[src/rtl/pipe_stage_regs.sv]
// Fetch PC, IF/ID and ID/EX pipeline registers of the 5-stage MIPS core, steered
// by the hazard unit's StallF/StallD/FlushE, with saturating stall/flush event counters.
module pipe_stage_regs #(
  parameter int                WIDTH    = 32,
  parameter logic [WIDTH-1:0]  RESET_PC = '0,
  parameter int                CTRL_W   = 9,
  parameter int                CNT_W    = 16
) (
  input  logic              clk,
  input  logic              reset,
  input  logic              StallF,
  input  logic              StallD,
  input  logic              FlushE,
  input  logic              PCSrcD,
  input  logic [WIDTH-1:0]  PCBranchD,
  input  logic [31:0]       InstrF,
  input  logic [CTRL_W-1:0] CtrlD,
  input  logic [WIDTH-1:0]  RD1D,
  input  logic [WIDTH-1:0]  RD2D,
  input  logic [WIDTH-1:0]  SignImmD,
  output logic [WIDTH-1:0]  PCF,
  output logic [WIDTH-1:0]  PCPlus4F,
  output logic [31:0]       InstrD,
  output logic [WIDTH-1:0]  PCPlus4D,
  output logic              ValidD,
  output logic [CTRL_W-1:0] CtrlE,
  output logic [WIDTH-1:0]  RD1E,
  output logic [WIDTH-1:0]  RD2E,
  output logic [WIDTH-1:0]  SignImmE,
  output logic [4:0]        RsE,
  output logic [4:0]        RtE,
  output logic [4:0]        RdE,
  output logic              ValidE,
  output logic [CNT_W-1:0]  StallCount,
  output logic [CNT_W-1:0]  FlushCount
);

  function automatic logic [CNT_W-1:0] sat_inc(input logic [CNT_W-1:0] c, input logic en);
    return (en && (c != {CNT_W{1'b1}})) ? c + CNT_W'(1) : c;
  endfunction

  logic [WIDTH-1:0]  pcf_q, pcf_d;
  logic [31:0]       instr_d_q, instr_d_d;
  logic [WIDTH-1:0]  pc4_d_q, pc4_d_d;
  logic              vld_d_q, vld_d_d;
  logic [CTRL_W-1:0] ctrl_e_q, ctrl_e_d;
  logic [WIDTH-1:0]  rd1_e_q, rd1_e_d, rd2_e_q, rd2_e_d, imm_e_q, imm_e_d;
  logic [4:0]        rs_e_q, rs_e_d, rt_e_q, rt_e_d, rd_e_q, rd_e_d;
  logic              vld_e_q, vld_e_d;
  logic [CNT_W-1:0]  stall_cnt_q, stall_cnt_d, flush_cnt_q, flush_cnt_d;
  logic              flush_evt;

  assign PCPlus4F = pcf_q + WIDTH'(4);
  // A squash blocked by StallD is the branch-stall case and is not an event.
  assign flush_evt = (PCSrcD && !StallD) || FlushE;

  always_comb begin
    // Fetch stage: StallF outranks a taken branch.
    pcf_d = StallF ? pcf_q : (PCSrcD ? PCBranchD : PCPlus4F);

    // IF/ID stage
    instr_d_d = instr_d_q;
    pc4_d_d   = pc4_d_q;
    vld_d_d   = vld_d_q;
    if (!StallD) begin
      if (PCSrcD) begin
        instr_d_d = '0;
        pc4_d_d   = '0;
        vld_d_d   = 1'b0;
      end else begin
        instr_d_d = InstrF;
        pc4_d_d   = PCPlus4F;
        vld_d_d   = 1'b1;
      end
    end

    // ID/EX stage
    ctrl_e_d = vld_d_q ? CtrlD : '0;
    rd1_e_d  = RD1D;
    rd2_e_d  = RD2D;
    imm_e_d  = SignImmD;
    rs_e_d   = instr_d_q[25:21];
    rt_e_d   = instr_d_q[20:16];
    rd_e_d   = instr_d_q[15:11];
    vld_e_d  = vld_d_q;
    if (FlushE) begin
      ctrl_e_d = '0;
      rd1_e_d  = '0;
      rd2_e_d  = '0;
      imm_e_d  = '0;
      rs_e_d   = '0;
      rt_e_d   = '0;
      rd_e_d   = '0;
      vld_e_d  = 1'b0;
    end

    stall_cnt_d = sat_inc(stall_cnt_q, StallF);
    flush_cnt_d = sat_inc(flush_cnt_q, flush_evt);
  end

  always_ff @(posedge clk or posedge reset) begin
    if (reset) begin
      pcf_q       <= RESET_PC;
      instr_d_q   <= '0;
      pc4_d_q     <= '0;
      vld_d_q     <= 1'b0;
      ctrl_e_q    <= '0;
      rd1_e_q     <= '0;
      rd2_e_q     <= '0;
      imm_e_q     <= '0;
      rs_e_q      <= '0;
      rt_e_q      <= '0;
      rd_e_q      <= '0;
      vld_e_q     <= 1'b0;
      stall_cnt_q <= '0;
      flush_cnt_q <= '0;
    end else begin
      pcf_q       <= pcf_d;
      instr_d_q   <= instr_d_d;
      pc4_d_q     <= pc4_d_d;
      vld_d_q     <= vld_d_d;
      ctrl_e_q    <= ctrl_e_d;
      rd1_e_q     <= rd1_e_d;
      rd2_e_q     <= rd2_e_d;
      imm_e_q     <= imm_e_d;
      rs_e_q      <= rs_e_d;
      rt_e_q      <= rt_e_d;
      rd_e_q      <= rd_e_d;
      vld_e_q     <= vld_e_d;
      stall_cnt_q <= stall_cnt_d;
      flush_cnt_q <= flush_cnt_d;
    end
  end

  assign PCF        = pcf_q;
  assign InstrD     = instr_d_q;
  assign PCPlus4D   = pc4_d_q;
  assign ValidD     = vld_d_q;
  assign CtrlE      = ctrl_e_q;
  assign RD1E       = rd1_e_q;
  assign RD2E       = rd2_e_q;
  assign SignImmE   = imm_e_q;
  assign RsE        = rs_e_q;
  assign RtE        = rt_e_q;
  assign RdE        = rd_e_q;
  assign ValidE     = vld_e_q;
  assign StallCount = stall_cnt_q;
  assign FlushCount = flush_cnt_q;

endmodule

[config.mk]
export PLATFORM = asap7
export DESIGN_NAME = pipe_stage_regs
export DESIGN_NICKNAME = d
export VERILOG_FILES = /design/src/rtl/pipe_stage_regs.sv
export SDC_FILE = /design/constraint.sdc
export NUM_CORES = 1
export LEC_CHECK = 0
export BUFFER_PORTS_ARGS = -buffer_cell BUFx2_ASAP7_75t_R
export CAP_MARGIN = 15
export CORE_ASPECT_RATIO = 1.4
export CORE_MARGIN = 2
export CORE_UTILIZATION = 47
export CORNER = BC
export CTS_CLUSTER_DIAMETER = 30
export DETAILED_ROUTE_END_ITERATION = 10
export PLACE_DENSITY = 0.76
export SYNTH_ARGS = -nofsm -noshare
export SYNTH_HDL_FRONTEND = slang
export SYNTH_SLANG_ARGS = --single-unit
[constraint.sdc]
# times in ps, capacitances in fF
create_clock -name clk -period 685 [get_ports clk]
set_input_delay 102.75 -clock clk [delete_from_list [all_inputs] [get_ports clk]]
set_output_delay 102.75 -clock clk [all_outputs]
set_load 1 [all_outputs]
# == Word level (Yosys, flattened, before mapping) ==
# Index checks and enable logic that the tools add are counted.
# op_classes
n_addsub,3
mul,0
div,0
magnitude_cmp,0
eq_ne,2
shift,0
mux,13
n_bitwise,0
n_reduce_logical,5
# ops
operator,n
$mux 32,6
$add 16x1->16 const B,2
$add 32x3->32 const B,1
$ne 16x16->1 const B,2
$mux 9,2
$mux 5,3
$logic_and 1x1->1,3
$mux 1,2
$logic_not 1->1,1
$logic_or 1x1->1,1
# totals
reg_bits,250
latch_bits,0
ramBits,0
romBits,0
input_bits,175
out_inout_bits,282
elab_cells,37
n_memories,0

# == Logic depth before layout (Yosys ltp) ==
# Gate-level depths: netlist of run 1.
# logic_depth
ltp_word,4
mapped_depth,9
depth_no_buf,5

# == Least setup slack after synthesis of run 1 ==
# Ideal clock, no wire load.
# synth_path
path_kind,flip-flop to output port
start,"reg pcf_q[2], in the netlist PCF[2]"
end,out PCPlus4F[25]
t_arrival_ps,224.7
required_ps,582.2
setup_slack_ps,357.6
path_stages_with_launch,10
path_buffers,4
path_cell_list,DFFASRHQNx1 > BUFx6f > OR5x1 > BUFx3 > OR3x1 > BUFx6f > BUFx6f > OR4x1 > NAND2x1 > AND2x2
# synth_between
elab_chain_len,1
# synth_rtl
item,line,source
start: declaration,42,"logic [WIDTH-1:0] pcf_q, pcf_d;"
start signal: assignment,118,pcf_q <= pcf_d;
$add 32x3->32,53,assign PCPlus4F = pcf_q + WIDTH'(4);
end: declaration,22,"output logic [WIDTH-1:0] PCPlus4F,"
# Every way passes these cells.

# == Final worst setup path of run 1 ==
# layout_path
start,"reg pcf_q[2], in the netlist PCF[2]"
end,out PCPlus4F[31]
# Same word-level chain as after synthesis.

==> out/results.ini, run 1 <==
[yosys]
synth.avg_cell_area_um2 = 0.1524
ys_warn_count = 1
syn_inst = 1066
synth_seq_cells = 250
ys_types = 34
synthesis.area_um2 = 162.5
seq_area_frac_synth = 0.5833

[worst_setup_path]
cp-start-kind = flop
cp_top_family = simple AND/OR/NAND/NOR gates
critPathCaptureType = output pin
crit_chain = OR5x1, OR3x1, OR3x2, OR4x1, AND2x2, BUFx2
arrival_ps = 372
critPathSlowestCell = OR3x1
critical_path_class = flop to output pin
cp_max_fo = 19
max_stage_delay_ps = 65
crit_required_ps = 582
reg2reg_slack_ps = 369
cp.buffers_inverters = 1

[detailed_routing]
wl_per_cell_um = 2.524
firstDrtPassIters = 7
dr_total_vias = 12224
first_iter_violations = 379
final_antenna_net_count = 0
via_per_inst = 6.407
route.detailed.drc = 0
drt_wl_total_mm = 4.815

[clocking]
ctsResizeCount = 0
cts_hold_buf = 0
root_buffer = BUFx8
clockBufferDepth = 3
ctsHtreeMaxLevel = 1
insertion_delay_ps = 65
cts_tree = built
clk_pin_slew_ps = 18
clock-sinks = 250
cts_buffers = 14
post-cts-setup-buffer-count = 0

[cells_and_area]
num_antenna_cells = 0
drive_gt1_frac = 0.4062
final_nets = 1915
final_util = 0.6343
final_cell_mix = 457 x BUFx2, 261 x INVx1, 250 x DFFASRHQNx1, 250 x TIEHIx1, 133 x AND2x2
syn_to_final_growth_pct = 32.05
finalNonFillerCells = 1908
layout_commonest_cell = BUFx2
fillCellCount = 1801

[placed_design]
dp_slack_ps = 277.4
gp_congestion = 0.5938
dp_cells = 1882
hpwl_mm = 3.815
portBuffers = 456

[grt]
grt_usage = 0.1089
grt_max_degree = 126
grt_pass1_wl_mm = 7.004
grt_overflow_total = 0
grt_pass1_vias = 11201

[timing]
fmax_mhz = 2104
setup_viol = 0
fin_crit_sh = 0.6937
maxSlewHeadroom = 0.3592
tightestPinTransition_ps = 205.1
drv_slew = 0
setup_ws_ps = 209.8
hold_viol = 0
period_needed_ps = 475.2
final.setup_skew_ps = 7.180
rsz0062_at_grt = no
timing.setup.tns_ps = 0

[power]
p_comb_frac = 0.266
internal-power_mw = 0.9032
clkPwrFrac = 0.321
seq_power_share = 0.414
power.switching_mw = 0.4244
cellPowerDensity_nw_per_um2 = 6188
vdd_ir_drop_max_uv = 3770
sw_frac_of_total = 0.3197
p_leak_nw = 96.86

[floorplan]
io_pins = 457
core-area_um2 = 338.3
rows = 80
start_util = 0.4803
die_area_um2 = 512.5
die_w_um = 19.71
die_h_um = 26.00

[worst_hold_path]
hold_class = flop to flop

[outcome]
status = finished clean

[job]
maxCapViolations = 0

-- area by class of cell --
class / count / area, µm² / area share
Inverter: 263 / 11.55 / 0.05382
Tap cell: 160 / 4.666 / 0.02175
Sequential cell: 250 / 94.77 / 0.4417
Timing Repair Buffer: 464 / 34.76 / 0.1620
Clock inverter: 3 / 0.4957 / 0.002310
Tie cell: 250 / 10.94 / 0.05097
Multi-Input combinational cell: 497 / 51.83 / 0.2416
Clock buffer: 21 / 5.555 / 0.02589
-- synth_stat cells --
cell type      n  area, µm²
DFFASRHQNx1  250      94.77
NAND2x1       26      2.274
AND2x2       133      11.63
XOR2x2         1     0.1604
AND4x1         1     0.1021
BUFx2         49      3.572
OR4x1         29      2.960
NOR2x1        32      2.799
XNOR2x2       30      4.811
AND3x2         1     0.1021
NOR3x1         2     0.3208
AO21x1        30      2.624
XNOR2x1        1     0.1750
INVx1        263      11.50
BUFx6f         4     0.5832
OR2x2         14      1.225
AO32x1        10      1.166
OA22x2        15      2.187
AO221x1        2     0.2916
OA222x2        1     0.1750
BUFx3          2     0.1750
AOI21x1        6     0.6998
TIEHIx1        1    0.04374
OA21x2        15      1.531
AOI22x1        1     0.1458
AO22x2         1     0.1458
OR3x2          1     0.1021
OR3x1         39      3.412
OR5x1         10      1.166
NAND3x1        5     0.8019
OA211x2        8     0.9331
AND3x1        17      1.487
OAI21x1       18      2.100
AO22x1        48      6.299
-- stage by stage --
step	power, mW	hold slack [ps]	instance area, µm²
after CTS	1.332	37.15	213.9
final	1.328	36.82	214.6
after floorplan	0.7746	37.44	173.4
after detailed placement	0.9105	39.82	207.9
after global placement	0.9059	38.56	207.5
after global routing	1.369	35.12	214.6
-- worst reg2reg max path: cells and delay by family, from the launching register on --
| family | cells | stage delay (ps) |
|---|---|---|
| simple gates | 4 | 215 |
| flops | 1 | 64 |
| compound gates | 1 | 26 |
-- layer usage --
metal  vias up  track usage  routed length [µm]
M5           0      0.02668                 199
M2        6537       0.2296                1547
M6           0            0                   0
M7           -            0                   0
M4         161      0.09156                1053
M1        4391            -                   -
M3        1135       0.1957                2015
-- final timing paths --
check,depth (start not counted),startpoint,to
hold reg to reg,1,InstrD[24],RsE[3]
max in group asynchronous,4,reset,StallCount[10]
setup / recovery,6,PCF[2],PCPlus4F[31]
setup reg to reg,5,PCF[2],PCF[31]
hold / removal,1,InstrD[24],RsE[3]
min in group asynchronous,3,reset,CtrlE[0]
-- power groups by stage --
stage / clock [mW] / sequential (mW) / combinational (mW)
finish: 0.426 / 0.549 / 0.353
global route: 0.445 / 0.553 / 0.372
CTS: 0.429 / 0.550 / 0.353
detailed placement: 0 / 0.558 / 0.352
global placement: 0 / 0.557 / 0.349
floorplan: 0 / 0.551 / 0.224
-- logic make-up (layout without fill, tap and decap cells) --
kind of cell | after synthesis | in the layout | synth area share
AO/OA/AOI/OAI | 155 | 155 | 0.1126
XOR/XNOR | 32 | 32 | 0.03168
buffers and inverters | 318 | 751 | 0.09745
flip-flops | 250 | 250 | 0.5833
other | 1 | 250 | 0.0002692
AND/OR/NAND/NOR | 310 | 310 | 0.1747
-- flip-flops by register name, summed over array words and instances (netlist names) --
| name | count |
|---|---|
| PCF | 32 |
| PCPlus4D | 32 |
| RdE | 5 |
| RtE | 5 |
| StallCount | 16 |
| FlushCount | 16 |
| RD1E | 32 |
| ValidD | 1 |
| RD2E | 32 |
| RsE | 5 |
| CtrlE | 9 |
| InstrD | 32 |
| ValidE | 1 |
| SignImmE | 32 |
Note: power is estimated with default switching activity, not from simulation.
==> inputs of run 2 (changes only) <==
==> constraint.sdc (replaced) <==
# times in ps, capacitances in fF
create_clock -name clk -period 450 [get_ports clk]
set_input_delay 67.5 -clock clk [delete_from_list [all_inputs] [get_ports clk]]
set_output_delay 67.5 -clock clk [all_outputs]
set_load 1 [all_outputs]
==> run 2 against run 1 <==
Against the previous run:
- power grew 43%
- hold slack lost 24 ps
- utilization shrank 0.71 points
- clock power up 23%
- register-to-register slack got worse by 230 ps
- sequential share of layout area rose by 0.50 points
- clock skew down 1.5 ps
- via count is 0.11% higher
- sequential power is 52% higher
- clock-buffer cell count is 5 lower
- largest cell class unchanged
==> out/results.ini, run 2 (synthesized netlist as in run 1, its figures left out) <==
[timing]
tightestPinTransition_ps = 204.3  ; -0.7868 ps
timing.setup.tns_ps = 0  ; unchanged
final.setup_skew_ps = 5.677  ; -1.502 ps
drv_slew = 0  ; unchanged
fmax_mhz = 2287
rsz0062_at_grt = no
fin_crit_sh = 0.9718
setup_viol = 0  ; unchanged
period_needed_ps = 437.3
hold_viol = 0  ; unchanged
maxSlewHeadroom = 0.3617  ; +0.002458

[clocking]
cts_tree = built
root_buffer = BUFx8
clock-sinks = 250  ; unchanged
ctsResizeCount = 0  ; unchanged
post-cts-setup-buffer-count = 0  ; unchanged
ctsHtreeMaxLevel = 1  ; unchanged
clockBufferDepth = 3  ; unchanged
cts_hold_buf = 0  ; unchanged
insertion_delay_ps = 63  ; -3 ps
cts_buffers = 13  ; -1
clk_pin_slew_ps = 21  ; +3 ps

[worst_hold_path]
hold_class = input port to flop
hold_depth = 2  ; +1
holdPathEnd = SignImmE[23]
hold_start = SignImmD[23]

[grt]
grt_max_degree = 103  ; -18%
grt_usage = 0.1083  ; -0.0005805
grt_pass1_vias = 11225  ; +0.21%
grt_overflow_total = 0  ; unchanged
grt_pass1_wl_mm = 7.001  ; about the same

[cells_and_area]
drive_gt1_frac = 0.4045  ; -0.001703
layout_commonest_cell = BUFx2
fillCellCount = 1751  ; -2.8%
num_antenna_cells = 0  ; unchanged
final_cell_mix = 458 x BUFx2, 261 x INVx1, 250 x DFFASRHQNx1, 250 x TIEHIx1, 133 x AND2x2
final_nets = 1916  ; +0.052%
final_area_um2 = 212.2  ; -1.1%
syn_to_final_growth_pct = 30.58

[power]
internal-power_mw = 1.271  ; +41%
seq_power_share = 0.441  ; +0.027
p_comb_frac = 0.282  ; +0.016
power.switching_mw = 0.6208  ; +46%
finalPower_mw = 1.892  ; +43%
cellPowerDensity_nw_per_um2 = 8918  ; +44%
clkPwrFrac = 0.277  ; -0.044
vdd_ir_drop_max_uv = 5679  ; +51%
p_leak_nw = 94.54  ; -2.4%
sw_frac_of_total = 0.3281  ; +0.008416

[placed_design]
portBuffers = 456  ; unchanged
placed_cell_area_um2 = 208.0  ; about the same
gp_congestion = 0.5963  ; +0.42%
hpwl_mm = 3.841  ; +0.66%

[floorplan]
io_pins = 457  ; unchanged
die_area_um2 = 512.5  ; unchanged
core-area_um2 = 338.3  ; unchanged
die_h_um = 26.00  ; unchanged
start_util = 0.4803  ; unchanged
die_w_um = 19.71  ; unchanged
rows = 80  ; unchanged

[worst_setup_path]
arrival_ps = 370  ; -3 ps
crit_chain = OR5x1, OR3x1, OR3x2, OR4x1, AND2x2, BUFx2
reg2reg_slack_ps = 138  ; -231 ps
worst-r2r-cell-count = 5  ; unchanged
max_stage_delay_ps = 64  ; -2 ps
crit_required_ps = 383  ; -200 ps
worstReg2RegStart = PCF[2]
cp_max_fo = 19  ; unchanged
critical_path_class = flop to output pin
critPathSlowestCell = OR3x1
cp-start-kind = flop
critPathCaptureType = output pin
r2r-end = PCF[31]

[detailed_routing]
final_antenna_net_count = 0  ; unchanged
route.detailed.drc = 0  ; unchanged
via_per_inst = 6.431  ; +0.38%
wl_per_cell_um = 2.533  ; +0.37%
firstDrtPassIters = 4  ; -3
drt_wl_total_mm = 4.820  ; +0.10%
dr_total_vias = 12238  ; +0.11%
first_iter_violations = 404  ; +6.6%

[job]
maxCapViolations = 0  ; unchanged

[outcome]
status = finished clean

-- run 2: cell count changes in the layout (fill, tap and decap cells not counted) --
cell and change:
BUFx12 -4, CKINVDCx10 -1, INVx5 +2, BUFx2 +1
BUFx16f -5, INVx3 -3, BUFx3 +5
-- run 2: cell type report --
| class | instances | area (µm²) | area share |
|---|---|---|---|
| clock buffer | 16 | 4.053 | 0.01910 |
| clock inverter | 1 | 0.1021 | 0.0004810 |
| inverter | 263 | 11.58 | 0.05456 |
| multi-input combinational | 497 | 51.83 | 0.2443 |
| sequential | 250 | 94.77 | 0.4467 |
| tap | 160 | 4.666 | 0.02199 |
| tie | 250 | 10.94 | 0.05154 |
| timing repair buffer | 466 | 34.23 | 0.1614 |
-- run 2: how the worst max path moves through the flow --
stage | cells after the start | start | to
6_report | 6 | PCF[2] | PCPlus4F[31]
5_1_grt | 6 | PCF[2] | PCPlus4F[31]
4_1_cts | 6 | PCF[2] | PCPlus4F[31]
3_5_place_dp | 6 | PCF[2] | PCPlus4F[31]
3_3_place_gp | 6 | PCF[2] | PCPlus4F[31]
2_1_floorplan | 1 | reset | CtrlE[0]
-- run 2: routing by layer --
metal | GRT usage | up-vias | wire length, µm
M1 | - | 4387 | -
M2 | 0.2276 | 6566 | 1552
M3 | 0.1928 | 1112 | 2004
M4 | 0.08959 | 169 | 1025
M5 | 0.03054 | 2 | 233
M6 | 0.0001191 | 2 | 0
M7 | 0.0009834 | - | 5
-- run 2: worst max-delay path, delay by kind of cell (launching register included) --
family / cells / cell delay [ps]
buffers and inverters: 1 / 15
DFF: 1 / 63
and+or+nand+nor: 5 / 223
-- run 2: metrics by stage --
stage	util	setup WS [ps]	instances	hold slack, ps
after floorplan	-	149.0	1315	37.44
after global placement	0.6150	87.63	1886	38.62
after detailed placement	0.6150	81.33	1886	39.35
after CTS	0.6272	13.17	1903	13.05
after global routing	0.6272	3.512	1903	13.05
final	0.6272	12.69	1903	13.11
-- run 2: power groups by stage --
stage               clock [mW]  sequential [mW]  combinational (mW)
global placement             0            0.847               0.532
global route             0.548            0.840               0.564
detailed placement           0            0.848               0.536
floorplan                    0            0.833               0.341
CTS                      0.528            0.835               0.538
finish                   0.524            0.835               0.533
==> inputs of run 3 (changes only) <==
--- a/config.mk
+++ b/config.mk
@@ -11,6 +11,7 @@
 export CORE_MARGIN = 2
 export CORE_UTILIZATION = 47
 export CORNER = BC
+export CTS_BUF_LIST = BUFx4_ASAP7_75t_R BUFx8_ASAP7_75t_R BUFx16f_ASAP7_75t_R
 export CTS_CLUSTER_DIAMETER = 30
 export DETAILED_ROUTE_END_ITERATION = 10
 export PLACE_DENSITY = 0.76
==> run 3 against run 2 <==
Against the previous run:
- utilization hardly changed
- register-to-register slack hardly changed
- clock skew stayed put
- critical path depth stayed put
- maximum frequency about the same
- global-route usage unchanged
- first-iteration DRC count unchanged
- via count stayed put
- power rose by 0.25%
- largest power group unchanged
==> out/results.ini, run 3 (synthesized netlist as in run 1, its figures left out) <==
[outcome]
status = finished clean

[worst_hold_path]
hold_start = SignImmD[23]
hold_class = input port to flop

[worst_setup_path]
critical_path_class = flop to output pin
critPathCaptureType = output pin
startpoint = PCF[2]
cp-start-kind = flop
crit_required_ps = 383  ; about the same
cp_max_fo = 19  ; unchanged
arrival_ps = 370  ; about the same
worstReg2RegStart = PCF[2]
reg2reg_slack_ps = 138  ; about the same

[timing]
fin_crit_sh = 0.9718  ; about the same
timing.setup.tns_ps = 0  ; unchanged
maxSlewHeadroom = 0.3617  ; about the same
setup_viol = 0  ; unchanged
fmax_mhz = 2287  ; about the same
tightestPinTransition_ps = 204.3  ; -0.0006485 ps
drv_slew = 0  ; unchanged
setup_ws_ps = 12.69  ; -0.002100 ps
hold_viol = 0  ; unchanged
period_needed_ps = 437.3  ; +0.002100 ps
final.setup_skew_ps = 5.677  ; unchanged
rsz0062_at_grt = no

[clocking]
insertion_delay_ps = 63  ; about the same
cts_hold_buf = 0  ; unchanged
ctsResizeCount = 0  ; unchanged
root_buffer = BUFx8
clk_pin_slew_ps = 21  ; about the same
ctsHtreeMaxLevel = 1  ; unchanged
clock-sinks = 250  ; unchanged
cts_tree = built
cts_buffers = 13  ; unchanged
clockBufferDepth = 3  ; unchanged
post-cts-setup-buffer-count = 0  ; unchanged

[placed_design]
portBuffers = 456  ; unchanged
gp_congestion = 0.5963  ; unchanged
hpwl_mm = 3.841  ; unchanged
placed_cell_area_um2 = 208.0  ; unchanged
dp_slack_ps = 81.33  ; unchanged

[detailed_routing]
drt_wl_total_mm = 4.820  ; unchanged
firstDrtPassIters = 4  ; unchanged
via_per_inst = 6.431  ; unchanged
wl_per_cell_um = 2.533  ; unchanged
dr_total_vias = 12238  ; unchanged
final_antenna_net_count = 0  ; unchanged
first_iter_violations = 404  ; unchanged
route.detailed.drc = 0  ; unchanged

[floorplan]
die_area_um2 = 512.5  ; unchanged
io_pins = 457  ; unchanged
core-area_um2 = 338.3  ; unchanged
start_util = 0.4803  ; unchanged
rows = 80  ; unchanged
die_h_um = 26.00  ; unchanged
die_w_um = 19.71  ; unchanged

[power]
p_leak_nw = 94.60  ; about the same
vdd_ir_drop_max_uv = 5679  ; unchanged
cellPowerDensity_nw_per_um2 = 8938  ; +0.22%

[cells_and_area]
multi_input_area_um2 = 51.83  ; unchanged
final_cell_mix = 456 x BUFx2, 261 x INVx1, 250 x DFFASRHQNx1, 250 x TIEHIx1, 133 x AND2x2
num_antenna_cells = 0  ; unchanged
final_nets = 1916  ; unchanged
seq_area_um2 = 94.77  ; unchanged
layout_commonest_cell = BUFx2
final_area_um2 = 212.2  ; about the same
drive_gt1_frac = 0.4045  ; unchanged
final_util = 0.6274  ; about the same
syn_to_final_growth_pct = 30.62  ; about the same
fillCellCount = 1751  ; unchanged

[grt]
grt_pass1_vias = 11225  ; unchanged
grt_pass1_wl_mm = 7.001  ; unchanged
grt_overflow_total = 0  ; unchanged
grt_usage = 0.1083  ; unchanged
grt_max_degree = 103  ; unchanged

[job]
maxCapViolations = 0  ; unchanged

[run 3: cell types whose count changed in the layout (fill, tap and decap cells not counted)]
cell	previous run	this run
BUFx4	0	2
BUFx2	458	456
[run 3: area by class of cell]
| type | instances | area share |
|---|---|---|
| Clock buffer | 16 | 0.01937 |
| Sequential cell | 250 | 0.4466 |
| Tap cell | 160 | 0.02198 |
| Inverter | 263 | 0.05455 |
| Clock inverter | 1 | 0.0004809 |
| Timing Repair Buffer | 466 | 0.1613 |
| Tie cell | 250 | 0.05153 |
| Multi-Input combinational cell | 497 | 0.2442 |
[run 3: layer usage]
layer | vias to the layer above | GRT usage | routed length, µm
M1 | 4387 | - | -
M2 | 6566 | 0.2276 | 1552
M3 | 1112 | 0.1928 | 2004
M4 | 169 | 0.08959 | 1025
M5 | 2 | 0.03054 | 233
M6 | 2 | 0.0001191 | 0
M7 | - | 0.0009834 | 5
[run 3: report_power, final]
group          leakage, nW  switching [mW]  internal (mW)
clock                 4.10           0.274          0.256
combinational         62.6           0.254          0.279
sequential            27.9          0.0933          0.741
total                 94.6           0.621           1.28
[run 3: final timing paths]
check,endpoint,cells past startpoint
setup / recovery,PCPlus4F[31],6
hold / removal,SignImmE[23],2
setup reg to reg,PCF[31],5
hold reg to reg,RsE[0],1
max in group asynchronous,FlushCount[9],3
min in group asynchronous,InstrD[2],2
[run 3: critical path, stage by stage, from the launching register on]
cell and delay [ps]:
DFFASRHQNx1 63, OR5x1 52, OR3x1 64, OR3x2 58
OR4x1 33, AND2x2 16, BUFx2 15
[run 3: per-stage QoR]
stage          power [mW]  std cells  hold slack [ps]
6_report            1.897       1903            13.11
5_1_grt             1.957       1903            13.05
2_1_floorplan       1.174       1315            37.44
3_5_place_dp        1.384       1886            39.35
4_1_cts             1.905       1903            13.05
3_3_place_gp        1.378       1886            38.62
